## src/rtl/heap_engine.sv

```systemverilog
// Binary-heap priority queue serving PUSH/POP/TOP/SIZE commands; sifting moves one level per clock.
// Build option HEAP_ENGINE_MAX_HEAP_EN turns the min-heap into a max-heap.
module heap_engine #(
    parameter int DEPTH = 16,
    parameter int DW    = 8,
    parameter int CW    = $clog2(DEPTH + 1)
) (
    input  logic          clk,
    input  logic          reset,
    input  logic          cmd_valid,
    output logic          cmd_ready,
    input  logic [1:0]    cmd_op,
    input  logic [DW-1:0] cmd_data,
    output logic          rsp_valid,
    output logic [DW-1:0] rsp_data,
    output logic          rsp_err,
    output logic [CW-1:0] count,
    output logic          full,
    output logic          empty
);

    // state     | meaning
    // IDLE      | waiting for a command, cmd_ready high
    // SIFT_UP   | pushed entry climbing toward the root
    // SIFT_DOWN | relocated last entry sinking from the root
    // RESP      | rsp_valid pulse, then back to IDLE
    localparam logic [1:0] IDLE      = 2'd0;
    localparam logic [1:0] SIFT_UP   = 2'd1;
    localparam logic [1:0] SIFT_DOWN = 2'd2;
    localparam logic [1:0] RESP      = 2'd3;

    localparam logic [1:0] OP_PUSH = 2'b00;
    localparam logic [1:0] OP_POP  = 2'b01;
    localparam logic [1:0] OP_TOP  = 2'b10;
    localparam logic [1:0] OP_SIZE = 2'b11;

    localparam int AW = (DEPTH > 1) ? $clog2(DEPTH) : 1;
    // Two spare bits so 2*idx+2 never wraps.
    localparam int IW = AW + 2;

    logic [1:0]    state;
    logic [IW-1:0] idx;
    logic [DW-1:0] heap [DEPTH];
    logic [DW-1:0] res_data;
    logic          res_err;

    logic [IW-1:0] par, lc, rc, child, cnt_i;
    logic [DW-1:0] h_idx, h_par, h_lc, h_rc, h_ch;
    logic          lc_ok, rc_ok, pick_r, up_swap, dn_swap;
    logic          accept;

    function automatic logic better(input logic [DW-1:0] a, input logic [DW-1:0] b);
`ifdef HEAP_ENGINE_MAX_HEAP_EN
        return a > b;
`else
        return a < b;
`endif
    endfunction

    assign cmd_ready = (state == IDLE);
    assign rsp_valid = (state == RESP);
    assign full      = (count == CW'(DEPTH));
    assign empty     = (count == '0);
    assign accept    = cmd_valid && cmd_ready;

    always_comb begin
        par     = (idx - IW'(1)) >> 1;
        lc      = {idx[IW-2:0], 1'b1};
        rc      = lc + IW'(1);
        cnt_i   = IW'(count);
        lc_ok   = lc < cnt_i;
        rc_ok   = rc < cnt_i;
        h_idx   = heap[AW'(idx)];
        h_par   = heap[AW'(par)];
        h_lc    = heap[AW'(lc)];
        h_rc    = heap[AW'(rc)];
        // Ties go left: the right child wins only when strictly better.
        pick_r  = rc_ok && better(h_rc, h_lc);
        child   = pick_r ? rc : lc;
        h_ch    = pick_r ? h_rc : h_lc;
        up_swap = (idx != '0) && better(h_idx, h_par);
        dn_swap = lc_ok && better(h_ch, h_idx);
    end

    always_ff @(posedge clk or posedge reset) begin
        if (reset) begin
            state    <= IDLE;
            count    <= '0;
            idx      <= '0;
            res_data <= '0;
            res_err  <= 1'b0;
            rsp_data <= '0;
            rsp_err  <= 1'b0;
        end else begin
            case (state)
                IDLE: begin
                    if (accept) begin
                        case (cmd_op)
                            OP_PUSH: begin
                                if (full) begin
                                    rsp_data <= cmd_data;
                                    rsp_err  <= 1'b1;
                                    state    <= RESP;
                                end else begin
                                    res_data <= cmd_data;
                                    res_err  <= 1'b0;
                                    idx      <= IW'(count);
                                    count    <= count + CW'(1);
                                    state    <= SIFT_UP;
                                end
                            end
                            OP_POP: begin
                                if (empty) begin
                                    rsp_data <= '0;
                                    rsp_err  <= 1'b1;
                                    state    <= RESP;
                                end else begin
                                    res_data <= heap[0];
                                    res_err  <= 1'b0;
                                    idx      <= '0;
                                    count    <= count - CW'(1);
                                    state    <= SIFT_DOWN;
                                end
                            end
                            OP_TOP: begin
                                rsp_data <= empty ? '0 : heap[0];
                                rsp_err  <= empty;
                                state    <= RESP;
                            end
                            default: begin
                                rsp_data <= DW'(count);
                                rsp_err  <= 1'b0;
                                state    <= RESP;
                            end
                        endcase
                    end
                end
                SIFT_UP: begin
                    if (up_swap) begin
                        idx <= par;
                    end else begin
                        rsp_data <= res_data;
                        rsp_err  <= res_err;
                        state    <= RESP;
                    end
                end
                SIFT_DOWN: begin
                    if (dn_swap) begin
                        idx <= child;
                    end else begin
                        rsp_data <= res_data;
                        rsp_err  <= res_err;
                        state    <= RESP;
                    end
                end
                default: state <= IDLE;
            endcase
        end
    end

    // Storage carries no reset; contents are meaningless whenever count says so.
    always_ff @(posedge clk) begin
        if (!reset) begin
            case (state)
                IDLE: begin
                    if (accept && cmd_op == OP_PUSH && !full)
                        heap[AW'(count)] <= cmd_data;
                    else if (accept && cmd_op == OP_POP && !empty)
                        heap[0] <= heap[AW'(count - CW'(1))];
                end
                SIFT_UP: begin
                    if (up_swap) begin
                        heap[AW'(idx)] <= h_par;
                        heap[AW'(par)] <= h_idx;
                    end
                end
                SIFT_DOWN: begin
                    if (dn_swap) begin
                        heap[AW'(idx)]   <= h_ch;
                        heap[AW'(child)] <= h_idx;
                    end
                end
                default: ;
            endcase
        end
    end

endmodule

```

## config.mk

```make
export PLATFORM = ihp-sg13g2
export DESIGN_NAME = heap_engine
export DESIGN_NICKNAME = d
export VERILOG_FILES = /design/src/rtl/heap_engine.sv
export SDC_FILE = /design/constraint.sdc
export NUM_CORES = 1
export LEC_CHECK = 0
export BUFFER_PORTS_ARGS = -buffer_cell sg13g2_buf_2
export CORE_MARGIN = 30
export CORE_UTILIZATION = 60
export CTS_BUF_LIST = sg13g2_buf_4
export CTS_CLUSTER_DIAMETER = 30
export DETAILED_ROUTE_END_ITERATION = 8
export PLACE_DENSITY = 0.88
export SLEW_MARGIN = 20
export SYNTH_ARGS = -nofsm -noshare
export SYNTH_HDL_FRONTEND = slang
export SYNTH_SLANG_ARGS = --single-unit
```

## constraint.sdc

```tcl
create_clock -name clk -period 3.2 [get_ports clk]
set_input_delay 0.16 -clock clk [delete_from_list [all_inputs] [get_ports clk]]
set_output_delay 0.16 -clock clk [all_outputs]
set_load 0.01 [all_outputs]
```

# Word level (Yosys, flattened, before mapping)
# Memories as Yosys holds them, arrays and structs flattened.
# Cells that the tools add are included.
classes:
  add_sub_neg: 4
  multipliers: 0
  div_mod_pow: 0
  order_cmp: 5
  eq_ne: 18
  shifts: 0
  mux: 67
  bitwise: 1
  reduce_logical: 23
ops:
  columns: ["operator", "count"]
  rows:
  - ["8-bit two-way mux", 13]
  - ["8-bit case mux with 3 select lines", 2]
  - ["6-bit two-way mux", 6]
  - ["1-bit two-way mux", 28]
  - ["8-bit < comparator", 3]
  - ["8-bit OR reduction", 3]
  - ["6-bit case mux with 3 select lines", 1]
  - ["8-bit case mux with 2 select lines", 1]
  - ["6-bit by 5-bit < comparator with 1-bit output", 2]
  - ["4-bit two-way mux", 3]
  - ["2-bit inequality test (second input constant)", 6]
  - ["3-bit inequality test (second input constant)", 4]
  - ["6-bit case mux with 2 select lines", 1]
  - ["5-bit two-way mux", 2]
  - ["5-bit case mux with 2 select lines", 1]
  - ["1-bit logical AND", 8]
  - ["2-bit two-way mux", 4]
  - ["7-bit AND reduction", 1]
  - ["6-bit by 1-bit adder with 6-bit output (second input constant)", 1]
  - ["2-bit == test (second input constant)", 3]
  - ["1-bit case mux with 3 select lines", 2]
  - ["2-bit case mux with 3 select lines", 1]
  - ["6-bit AND reduction", 1]
  - ["6-bit nonzero test", 1]
  - ["other kinds (17)", 20]
totals:
  regBits: 31
  latchBits: 0
  ram_bits: 128
  rom_bits: 0
  inputBits: 13
  output_inout_bits: 18
  word_cells: 126
  memories: 1
memory_table:
  columns: ["name", "words", "width", "read_ports", "rd_clocked_by_memory_dff", "wr", "line", "source"]
  rows:
  - ["heap", 16, 8, 6, 0, 2, "43", "logic [DW-1:0] heap [DEPTH];"]

# Depth between registers and ports, before layout
# Gate-level depths: netlist of the first run.
# An unclocked memory read counts as a cell.
logic_depth:
  ltp_word: 14
  depth_mapped: 25
  ltp_nobuf: 14

# Worst setup path after synthesis of the first run
# No wires, ideal clock.
synth_timing:
  path_kind: "register to register"
  start: "register idx[1]"
  end: "memory heap[0][4]"
  t_arrival_ns: 2.595
  required_time_ns: 3.078
  slack_ns: 0.483
  stages_incl_launch_ff: 22
  n_path_buf: 9
  period_less_slack_ns: 2.717
  path_cell_list: "dfrbpq_1 -> buf_16 -> buf_8 -> buf_8 -> buf_4 -> mux4_1 -> mux4_1 -> buf_2 -> nand3_1 -> nand4_1 -> a21o_1 -> a22oi_1 -> buf_4 -> and2_2 -> buf_8 -> nor4_2 -> or4_1 -> buf_4 -> nor3_2 -> buf_8 -> mux2_1 -> mux2_1"
synth_lines:
  columns: ["element", "line", "source"]
  rows:
  - ["from (decl)", "42", "logic [IW-1:0] idx;"]
  - ["from (signal assigned)", "107", "idx <= IW'(count);"]
  - ["from (signal assigned)", "140", "idx <= par;"]
  - ["from (signal assigned)", "149", "idx <= child;"]
  - ["to (decl)", "43", null]

==> results of run 1 <==
## area by class of cell
class / count / area, sq um
multi-input combinational: 1283 / 17790
fill: 1998 / 15890
sequential: 158 / 7747
timing repair buffer: 470 / 5352
tie: 128 / 929.0
clock buffer: 49 / 711.2
inverter: 52 / 292.1
clock inverter: 2 / 10.89
## synth_stat cells (6+ instances only)
cell type	number	area (sq um)
sg13g2_dfrbpq_1	158	7740
sg13g2_nand2_1	120	870.9
sg13g2_a21o_1	34	431.8
sg13g2_mux2_1	363	6586
sg13g2_buf_8	45	1061
sg13g2_a21oi_1	83	753.0
sg13g2_inv_1	51	277.6
sg13g2_a21oi_2	16	232.2
sg13g2_a22oi_1	57	618.4
sg13g2_nand4_1	9	97.98
sg13g2_buf_4	61	885.4
sg13g2_a221oi_1	30	435.5
sg13g2_xnor2_1	16	232.2
sg13g2_nor3_2	6	97.98
sg13g2_nand3_1	38	344.7
sg13g2_nor2b_1	21	190.5
sg13g2_buf_2	49	444.5
sg13g2_o21ai_1	131	1188
sg13g2_buf_16	9	408.2
sg13g2_nand2b_1	71	644.1
sg13g2_and2_1	34	308.4
sg13g2_mux4_1	74	2820
sg13g2_or2_1	9	81.65
sg13g2_nor2_1	85	616.9
sg13g2_nor4_1	20	217.7
sg13g2_nor3_1	28	254.0
sg13g2_buf_1	192	1393
## per-layer routing
layer / wire [um] / vias up / GRT usage
Metal2: 36050 / 8057 / 0.3021
Metal3: 35380 / 2583 / 0.1983
Metal5: 4629 / - / 0.005884
Metal4: 21850 / 639 / 0.05363
Metal1: - / 7113 / -
## kinds of logic after synthesis
| group | count (synthesis) | share of synthesized area |
|---|---|---|
| buffers and inverters | 408 | 0.1505 |
| multiplexers | 437 | 0.3159 |
| flip-flops | 158 | 0.2600 |
| AND/OR/NAND/NOR | 475 | 0.1407 |
| AO/OA/AOI/OAI | 351 | 0.1229 |
| other | 1 | 0.0002438 |
| XOR/XNOR | 20 | 0.009751 |
## worst min path at each step
stage	from	to	slack, ps	cells past startpoint
3_5_place_dp	rsp_data[1]$_DFFE_PP0P_	rsp_data[1]$_DFFE_PP0P_	280	2
4_1_cts	cmd_op[1]	count[2]$_DFFE_PP0P_	50	4
2_1_floorplan	res_data[5]$_DFFE_PP0P_	res_data[5]$_DFFE_PP0P_	260	2
3_3_place_gp	res_data[5]$_DFFE_PP0P_	res_data[5]$_DFFE_PP0P_	270	2
6_report	cmd_op[1]	count[2]$_DFFE_PP0P_	60	4
5_1_grt	cmd_op[1]	count[2]$_DFFE_PP0P_	50	4
## critical path, cell delays in order (launching register included)
cell and delay (ps):
sg13g2_dfrbpq_2 230, sg13g2_buf_2 190, sg13g2_buf_8 140, sg13g2_mux4_1 290
sg13g2_mux2_1 220, sg13g2_a22oi_1 190, sg13g2_o21ai_1 120, sg13g2_a22oi_1 190
sg13g2_buf_2 150, sg13g2_mux2_1 180, sg13g2_or2_2 170, sg13g2_a21oi_2 160
sg13g2_buf_8 130, sg13g2_nor2_2 70, sg13g2_buf_8 100, sg13g2_a221oi_1 240
sg13g2_buf_4 220, sg13g2_buf_8 90, sg13g2_mux2_1 100, sg13g2_mux2_1 130
## flip-flops by register name, indices dropped and copies added, names as in the netlist
| register | count |
|---|---|
| heap | 128 |
| res_data | 8 |
| rsp_data | 8 |
| idx | 6 |
| count | 5 |
| state | 2 |
| rsp_err | 1 |
## metrics by stage
stage | util | TNS, ps | area (sq um)
floorplan | - | 0 | 30700
global placement | 0.6176 | -2501 | 30090
detailed placement | 0.6176 | -11190 | 30090
CTS | 0.6470 | 0 | 31520
global route | 0.6738 | -23000 | 32830
finish | 0.6738 | -22670 | 32830
## repair_timing
item	in CTS	in global routing
endpoints found under the hold margin	9	0
endpoints found under the setup margin	128	133
resized for setup	34	127
setup buffers	37	66
pin swaps	7	37
hold buffers	9	0
==> flow_summary.rst, run 1 <==
.. list-table::
   :header-rows: 1

   * - Metric
     - Value
   * - Clock root buffer
     - sg13g2_buf_4
   * - Number of max-fanout violations in the final report
     - 1
   * - Initial antenna violation count
     - 0
   * - Fraction of layout instances using a drive strength above 1
     - 0.1704
   * - Kind of start point of the critical path
     - flop
   * - Hold_ws
     - 64.97 ps
   * - Most common library cell in the layout ignoring fill and taps
     - sg13g2_mux2_1
   * - Type of the setup path with the least slack
     - reg -> reg
   * - Data arrival time of the critical path
     - approximately 3800 ps
   * - Leading cell types in the layout, fill and taps excluded
     - sg13g2_mux2_1 (357), sg13g2_buf_1 (235), sg13g2_dfrbpq_1 (154)
   * - Setup repair after global routing missed its margin
     - yes
   * - I/O pin total
     - 31
   * - Gr usage total
     - 0.1360
   * - Number of global-route vias before repair
     - approximately 15000
   * - CTS tree
     - done
   * - Total half-perimeter wirelength after legalization and detailed placement
     - approximately 64 mm
   * - Grt ovf
     - 0
   * - Synthesized area
     - between 0.02 and 0.03 sq mm
   * - Run status
     - finished, violations left
   * - # Max-Cap Violations
     - 0
   * - Highest fanout seen on the critical path
     - 8
   * - Last element of the critical path
     - heap[0][0]$_DFFE_PP_
   * - Number of DRC markers after the initial detailed-route iteration
     - ~3200
   * - DRC violation count after routing
     - 2
   * - Worst endpoint required time
     - ~3500 ps
   * - Pin count of the biggest net entering global routing
     - 17
   * - First-pass GRT wire length
     - approximately 120 mm
   * - Highest achievable clock rate
     - between 200 and 300 MHz
   * - Total count of hold-check failures in the final report
     - 0
   * - Number of buffers on the longest clock path
     - 3
   * - Layout net count
     - about 2200
   * - I/O Buffers
     - 30
   * - Synth Register Bits
     - between 150 and 200
   * - ANT cells
     - 0
   * - Tapcell Cnt
     - 0
   * - Number of vias after detailed routing
     - ~18000
   * - Most used flip-flop cell after synthesis
     - sg13g2_dfrbpq_1
   * - Row count
     - 58
   * - GPL Wtd Cong
     - 0.7447
   * - Worst slack after detailed placement
     - -167.0 ps
   * - Drt first pass iters
     - 9
   * - Clock transition at the registers of the reported paths
     - 50 ps
   * - Layout overhead on the synthesized area
     - 10.27%
   * - Insertion delay to the later sink of the worst-skew pair
     - roughly 450 ps
   * - Synth warn
     - 1
   * - Total instance count after detailed placement
     - just under 2000
   * - Die span in y
     - 282.8 um
   * - Transition time at the pin with the least slew margin
     - 461.8 ps
   * - Worst r2r dst
     - heap[0][0]$_DFFE_PP_
   * - Vias/cell
     - 8.586
   * - Final setup skew
     - ~34 ps
   * - Worst reg2reg path depth
     - 19
   * - Period utilization
     - 1.083
   * - Count of endpoints failing setup in the final report
     - about 130
   * - WL final
     - between 90 and 100 mm
   * - Crit. Startpoint
     - idx[1]$_DFFE_PP0P_
   * - Final min period
     - ~3500 ps
   * - Flop2flop setup slack
     - -260 ps
   * - Class of the tightest hold or removal check
     - in -> reg
   * - Pins Over Slew Limit
     - 0
   * - Mean instance size in the synthesized netlist
     - between 15 and 20 sq um
   * - Clock sink count
     - about 160
   * - Final WS setup
     - -264.4 ps
   * - Cell count after synthesis
     - about 1900
   * - Sequential element share of the synthesized area
     - 0.2600
   * - Critical R2R Launch
     - idx[1]$_DFFE_PP0P_
   * - Starting density of the core
     - 0.6111
   * - Number of buffers created by CTS
     - 49
   * - Die X
     - 282.8 um
   * - Area inside the core boundary
     - a little under 0.05 sq mm
   * - Synth unique cells
     - 42
   * - Detailed-route wire length per cell
     - approximately 46 um
   * - Final instance count without filler cells
     - around 2100
   * - Kind of end point of the critical path
     - flop
   * - H-tree level count
     - 5
   * - Failing checks
     - design-rule violations, max-fanout violations, negative setup slack
   * - Die area
     - 0.07996 sq mm
   * - Worst slew margin relative to its limit
     - 0.8158
   * - Remaining antenna violation count
     - 0
Power of run 1 is left out: the tool's default activity adds up to more than one toggle a clock period on the data nets, which glitch-free logic cannot reach.
==> run 2: changes to the inputs <==
==> constraint.sdc (replaced) <==
create_clock -name clk -period 3.2 [get_ports clk]
set_input_delay 0.48 -clock clk [delete_from_list [all_inputs] [get_ports clk]]
set_output_delay 0.48 -clock clk [all_outputs]
set_load 0.01 [all_outputs]
==> run 2 against run 1 <==
Effect of this change: critical path type unchanged; via count fell by 2.0%; largest cell class unchanged; register-to-register slack got worse by 20 ps; the run still ends with design-rule violations, max-fanout violations, negative setup slack unresolved; global-route usage down 0.10 points.
==> flow_summary.rst, run 2 (synthesis results as in run 1) <==
.. list-table::
   :header-rows: 1

   * - Metric
     - Value
   * - Gr usage total
     - 0.1350
   * - Crit path cell chain
     - buf_8, buf_2, nand3_1, buf_8, a21oi_1, o21ai_1, o21ai_1, a21o_1, nor4_2, a22oi_1, buf_2, mux2_1, or2_2, a21oi_2, buf_8, buf_2, buf_1, mux2_1, a22oi_1, buf_2, a21oi_2, buf_4, mux2_1
   * - Worst min-delay path endpoint
     - res_data[6]$_DFFE_PP0P_
   * - Count of endpoints failing setup in the final report
     - 129
   * - First-pass GRT wire length
     - 122.9 mm
   * - Pins Over Slew Limit
     - 0
   * - Type of the setup path with the least slack
     - reg -> reg
   * - Clock root buffer
     - sg13g2_buf_4
   * - GRT Max-Usage Layer
     - Metal2
   * - Final WS setup
     - -280.2 ps
   * - Metal3 global-route usage
     - 0.1968
   * - Layout overhead on the synthesized area
     - 8.915%
   * - Number of global-route vias before repair
     - ~15000
   * - Die X
     - between 200 and 300 um
   * - Non-Filler Cell Area, Final
     - approximately 0.032 sq mm
   * - WL final
     - ~95 mm
   * - Clock sink count
     - 158
   * - I/O pin total
     - 31
   * - Area inside the core boundary
     - 0.04872 sq mm
   * - Worst endpoint required time
     - 3500 ps
   * - Metal4 Resource Use GR
     - 0.05203
   * - # Max-Cap Violations
     - 0
   * - Die span in y
     - 282.8 um
   * - Total count of hold-check failures in the final report
     - 0
   * - Highest achievable clock rate
     - around 290 MHz
   * - Kind of start point of the critical path
     - flop
   * - Class of the tightest hold or removal check
     - in -> reg
   * - Pin count of the biggest net entering global routing
     - 17
   * - GPL Wtd Cong
     - about 0.74
   * - Worst slew margin relative to its limit
     - 0.7983
   * - Highest fanout seen on the critical path
     - 8
   * - Grt ovf
     - 0
   * - Layout net count
     - 2131
   * - Worst r2r dst
     - heap[3][5]$_DFFE_PP_
   * - Remaining antenna violation count
     - 0
   * - Data arrival time of the critical path
     - 3780 ps
   * - Critical R2R Launch
     - idx[2]$_DFFE_PP0P_
   * - Flop2flop setup slack
     - -280 ps
   * - Instance area at placement
     - roughly 0.03 sq mm
   * - CTS tree
     - done
   * - H-tree level count
     - 5
   * - Leading cell types in the layout, fill and taps excluded
     - sg13g2_mux2_1 (357), sg13g2_buf_1 (221), sg13g2_dfrbpq_1 (155)
   * - Starting density of the core
     - 0.6111
   * - Filler cell count
     - about 2000
   * - Number of vias after detailed routing
     - approximately 18000
   * - Die area
     - ~0.080 sq mm
   * - Area of the multi-input gates
     - 0.01772 sq mm
   * - Biggest registers after layout
     - heap x128, res_data x8, rsp_data x8
   * - Worst min-delay path startpoint
     - cmd_data[6]
   * - Number of buffers on the longest clock path
     - 3
   * - Number of DRC markers after the initial detailed-route iteration
     - ~3100
   * - Largest Register
     - heap
   * - Final instance count without filler cells
     - roughly 2100
   * - Clock transition at the registers of the reported paths
     - around 50 ps
   * - Detailed-route wire length per cell
     - roughly 45 um
   * - Period utilization
     - 1.088
   * - Number of buffers created by CTS
     - 49
   * - Vias/cell
     - 8.508
   * - Transition time at the pin with the least slew margin
     - between 500 and 600 ps
   * - Most common library cell in the layout ignoring fill and taps
     - sg13g2_mux2_1
   * - Setup repair after global routing missed its margin
     - yes
   * - Tapcell Cnt
     - 0
   * - Total half-perimeter wirelength after legalization and detailed placement
     - 64.12 mm
   * - DRC violation count after routing
     - 2
   * - I/O Buffers
     - 30
   * - Kind of end point of the critical path
     - flop
   * - Worst reg2reg path depth
     - 23
   * - Total instance count after detailed placement
     - around 2000
   * - Hold_ws
     - roughly 280 ps
   * - Row count
     - 58
   * - Register Area
     - slightly below 0.008 sq mm
   * - CP max-delay cell
     - sg13g2_dfrbpq_2
   * - Metal2 Track Usage GR
     - 0.3010
   * - Number of flip-flops in the largest register
     - 128
   * - Run status
     - finished, violations left
   * - Final setup skew
     - slightly above 30 ps
   * - Insertion delay to the later sink of the worst-skew pair
     - about 450 ps
   * - Cell count of the worst hold path
     - 3
   * - Final min period
     - roughly 3500 ps
   * - Most frequent CP cell
     - sg13g2_buf_2
   * - Number of max-fanout violations in the final report
     - 1
   * - Initial antenna violation count
     - 0
   * - Drt first pass iters
     - 9
   * - Fraction of layout instances using a drive strength above 1
     - 0.1676
   * - Failing checks
     - design-rule violations, max-fanout violations, negative setup slack
   * - Delay of the slowest cell on the worst path
     - 270 ps
   * - ANT cells
     - 0
   * - Worst slack after detailed placement
     - -167.0 ps
==> run 2: repair_timing <==
action	CTS	global route
gates resized for setup	34	113
endpoints found under the setup margin	128	133
setup buffers	37	51
hold buffers	0	0
pin swaps	7	36
==> run 2: layout make-up <==
cell class / count / share of cell area
Multi-Input combinational cell: 1283 / 0.5463
Tie cell: 128 / 0.02865
Clock inverter: 2 / 0.0003357
Timing Repair Buffer: 446 / 0.1549
Sequential cell: 158 / 0.2389
Clock buffer: 49 / 0.02193
Inverter: 52 / 0.009008
==> run 2: per-stage QoR <==
stage,util,setup TNS [ps]
after floorplan,-,0
after global placement,0.6176,-2501
after detailed placement,0.6176,-11190
after CTS,0.6440,0
after global routing,0.6656,-24590
final,0.6656,-24320
==> run 2: worst max-delay path by stage <==
stage,end,from,slack [ps],cells past startpoint
3_3_place_gp,heap[3][6]$_DFFE_PP_,idx[1]$_DFFE_PP0P_,-130,19
4_1_cts,heap[0][0]$_DFFE_PP_,idx[1]$_DFFE_PP0P_,9,19
5_1_grt,heap[3][6]$_DFFE_PP_,idx[0]$_DFFE_PP0P_,-290,23
6_report,heap[3][5]$_DFFE_PP_,idx[2]$_DFFE_PP0P_,-280,23
3_5_place_dp,heap[0][6]$_DFFE_PP_,idx[1]$_DFFE_PP0P_,-170,21
2_1_floorplan,heap[0][4]$_DFFE_PP_,idx[1]$_DFFE_PP0P_,480,21
==> run 2: worst max-delay path, delay by kind of cell, from the launching register on <==
family / cells / cell delay, ps
muxes: 3 / 490
buffers and inverters: 9 / 1100
and+or+nand+nor: 3 / 440
AOI/OAI and AO/OA: 8 / 1000
DFF: 1 / 270
==> run 2: routing by layer <==
| metal | routed length (um) | up-vias |
|---|---|---|
| Metal1 | - | 7041 |
| Metal2 | 34510 | 7892 |
| Metal3 | 34680 | 2461 |
| Metal4 | 20780 | 626 |
| Metal5 | 4563 | - |
Power of run 2 is left out for the same reason.
==> run 3: changes to the inputs <==
--- a/config.mk
+++ b/config.mk
@@ -8,7 +8,7 @@
 export BUFFER_PORTS_ARGS = -buffer_cell sg13g2_buf_2
 export CORE_MARGIN = 30
 export CORE_UTILIZATION = 60
-export CTS_BUF_LIST = sg13g2_buf_4
+export CTS_BUF_LIST = sg13g2_buf_16
 export CTS_CLUSTER_DIAMETER = 30
 export DETAILED_ROUTE_END_ITERATION = 8
 export PLACE_DENSITY = 0.88
==> run 3 against run 2 <==
Effect of this change: the flow still finishes with violations (design-rule violations, max-fanout violations, negative setup slack); non-clock buffer count up 23; critical path depth shrank 3; count of clock-buffer cells in the layout unchanged; final cell count up 1.1%; routed wire length increased by 22%; clock skew up 110 ps; global-route usage is 2.0 points higher; register-to-register slack got worse by 410 ps; critical path type unchanged.
==> flow_summary.rst, run 3 (synthesis results as in run 1) <==
.. list-table::
   :header-rows: 1

   * - Metric
     - Value
   * - Run status
     - finished, violations left
   * - Failing checks
     - design-rule violations, max-fanout violations, negative setup slack
   * - Number of buffers created by CTS
     - 49
   * - Detailed-route wire length per cell
     - 53.98 um
   * - Layout overhead on the synthesized area
     - 15.50%
   * - Period utilization
     - 1.216
   * - Transition time at the pin with the least slew margin
     - roughly 500 ps
   * - Class of the tightest hold or removal check
     - reg -> reg
   * - Total half-perimeter wirelength after legalization and detailed placement
     - around 64 mm
   * - Register Area
     - roughly 0.0077 sq mm
   * - GPL Wtd Cong
     - 0.7447
   * - Clock sink count
     - between 150 and 200
   * - Fraction of layout instances using a drive strength above 1
     - 0.1794
   * - CTS tree
     - done
   * - Insertion delay to the later sink of the worst-skew pair
     - ~420 ps
   * - Number of DRC markers after the initial detailed-route iteration
     - ~4300
   * - Die span in y
     - approximately 280 um
   * - Pins Over Slew Limit
     - 0
   * - Grt ovf
     - 0
   * - Worst endpoint required time
     - roughly 3500 ps
   * - Critical R2R Launch
     - idx[0]$_DFFE_PP0P_
   * - Layout net count
     - 2154
   * - Gr usage total
     - 0.1554
   * - ANT cells
     - 0
   * - Final WS setup
     - -691.7 ps
   * - Final setup skew
     - roughly 140 ps
   * - Biggest registers after layout
     - heap x128, res_data x8, rsp_data x8
   * - Data arrival time of the critical path
     - between 4000 and 5000 ps
   * - Tapcell Cnt
     - 0
   * - Total negative setup slack
     - -69910 ps
   * - Number of max-fanout violations in the final report
     - 1
   * - I/O pin total
     - 31
   * - Pin count of the biggest net entering global routing
     - 17
   * - Total instance count after detailed placement
     - 1979
   * - Clock root buffer
     - sg13g2_buf_16
   * - First-pass GRT wire length
     - about 140 mm
   * - Vias/cell
     - ~9.4
   * - Kind of end point of the critical path
     - flop
   * - Total count of hold-check failures in the final report
     - 0
   * - Number of buffers on the longest clock path
     - 3
   * - Clock transition at the registers of the reported paths
     - 30 ps
   * - Hold_buf cts
     - 0
   * - Hold_ws
     - roughly 240 ps
   * - Worst slew margin relative to its limit
     - 0.7947
   * - DRC violation count after routing
     - 345
   * - Filler cell count
     - 1783
   * - Final min period
     - 3892 ps
   * - Remaining antenna violation count
     - 0
   * - Area of the multi-input gates
     - approximately 0.018 sq mm
   * - Drt first pass iters
     - 9
   * - Area inside the core boundary
     - ~0.05 sq mm
   * - Number of global-route vias before repair
     - approximately 16000
   * - # Max-Cap Violations
     - 0
   * - Leading cell types in the layout, fill and taps excluded
     - sg13g2_mux2_1 (357), sg13g2_buf_1 (232), sg13g2_dfrbpq_1 (156)
   * - Starting density of the core
     - 0.6111
   * - Highest achievable clock rate
     - about 260 MHz
   * - Kind of start point of the critical path
     - flop
   * - Highest fanout seen on the critical path
     - 6
   * - Number of vias after detailed routing
     - 20167
   * - Most common library cell in the layout ignoring fill and taps
     - sg13g2_mux2_1
   * - Crit. Startpoint
     - idx[0]$_DFFE_PP0P_
   * - WL final
     - ~120 mm
   * - Setup repair after global routing missed its margin
     - yes
   * - Final instance count without filler cells
     - 2141
   * - I/O Buffers
     - 30
   * - Initial antenna violation count
     - 0
   * - Type of the setup path with the least slack
     - reg -> reg
   * - Worst min-delay path startpoint
     - res_data[3]$_DFFE_PP0P_
   * - Largest Register
     - heap
   * - H-tree level count
     - 5
   * - Row count
     - 58
   * - Die X
     - about 280 um
   * - Die area
     - roughly 0.08 sq mm
   * - Count of endpoints failing setup in the final report
     - 140
   * - Number of flip-flops in the largest register
     - 128
[run 3: area by class of cell]
class / count / area share
repair buffers: 469 / 0.1556
clock inverters: 2 / 0.0003166
tie cells: 128 / 0.02701
clock buffers: 49 / 0.06463
flip-flops and latches: 158 / 0.2252
multi-input cells: 1283 / 0.5187
inverters: 52 / 0.008547
[run 3: worst max-delay path, stage by stage (launching register included)]
cell             delay, ps
sg13g2_dfrbpq_1        210
sg13g2_and2_2          170
sg13g2_xnor2_1         220
sg13g2_buf_4           170
sg13g2_buf_1           120
sg13g2_nor4_2          250
sg13g2_a21oi_2         150
sg13g2_a22oi_1         230
sg13g2_o21ai_1         120
sg13g2_a22oi_1         210
sg13g2_buf_2           180
sg13g2_mux2_1          200
sg13g2_or2_2           190
sg13g2_a21oi_2         150
sg13g2_buf_1           140
sg13g2_o21ai_1         160
sg13g2_buf_1           220
sg13g2_a21oi_2         160
sg13g2_buf_1           210
sg13g2_mux2_1          230
sg13g2_mux2_1          120
[run 3: layer usage]
layer	up-vias	routed length, um	track usage
Metal1	7100	-	-
Metal5	-	7494	0.01006
Metal2	8784	39080	0.3410
Metal3	3155	38060	0.2076
Metal4	1128	30920	0.08539
[run 3: stage by stage]
step	instance area (sq um)	util	setup WS, ps
6_report	34390	0.7058	-691.7
5_1_grt	34390	0.7058	-487.5
4_1_cts	32990	0.6771	0.4894
3_5_place_dp	30090	0.6176	-167.0
3_3_place_gp	30090	0.6176	-126.6
2_1_floorplan	30700	-	483.1
[run 3: worst paths after layout]
check	endpoint	slack [ps]	cells after the start
worst max-delay path	heap[11][3]$_DFFE_PP_	-690	20
worst min-delay path	rsp_data[3]$_DFFE_PP0P_	240	2
max in group asynchronous	rsp_data[0]$_DFFE_PP0P_	1690	5
min in group asynchronous	idx[1]$_DFFE_PP0P_	640	2
worst max register to register	heap[11][3]$_DFFE_PP_	-690	20
worst min register to register	rsp_data[3]$_DFFE_PP0P_	240	2
[run 3: what timing repair did]
| item | 4_1_cts | 5_1_grt |
|---|---|---|
| resized for setup | 48 | 146 |
| endpoints found under the setup margin | 128 | 137 |
| pin swaps | 12 | 56 |
| setup buffers | 43 | 71 |
Power of run 3 is left out for the same reason.
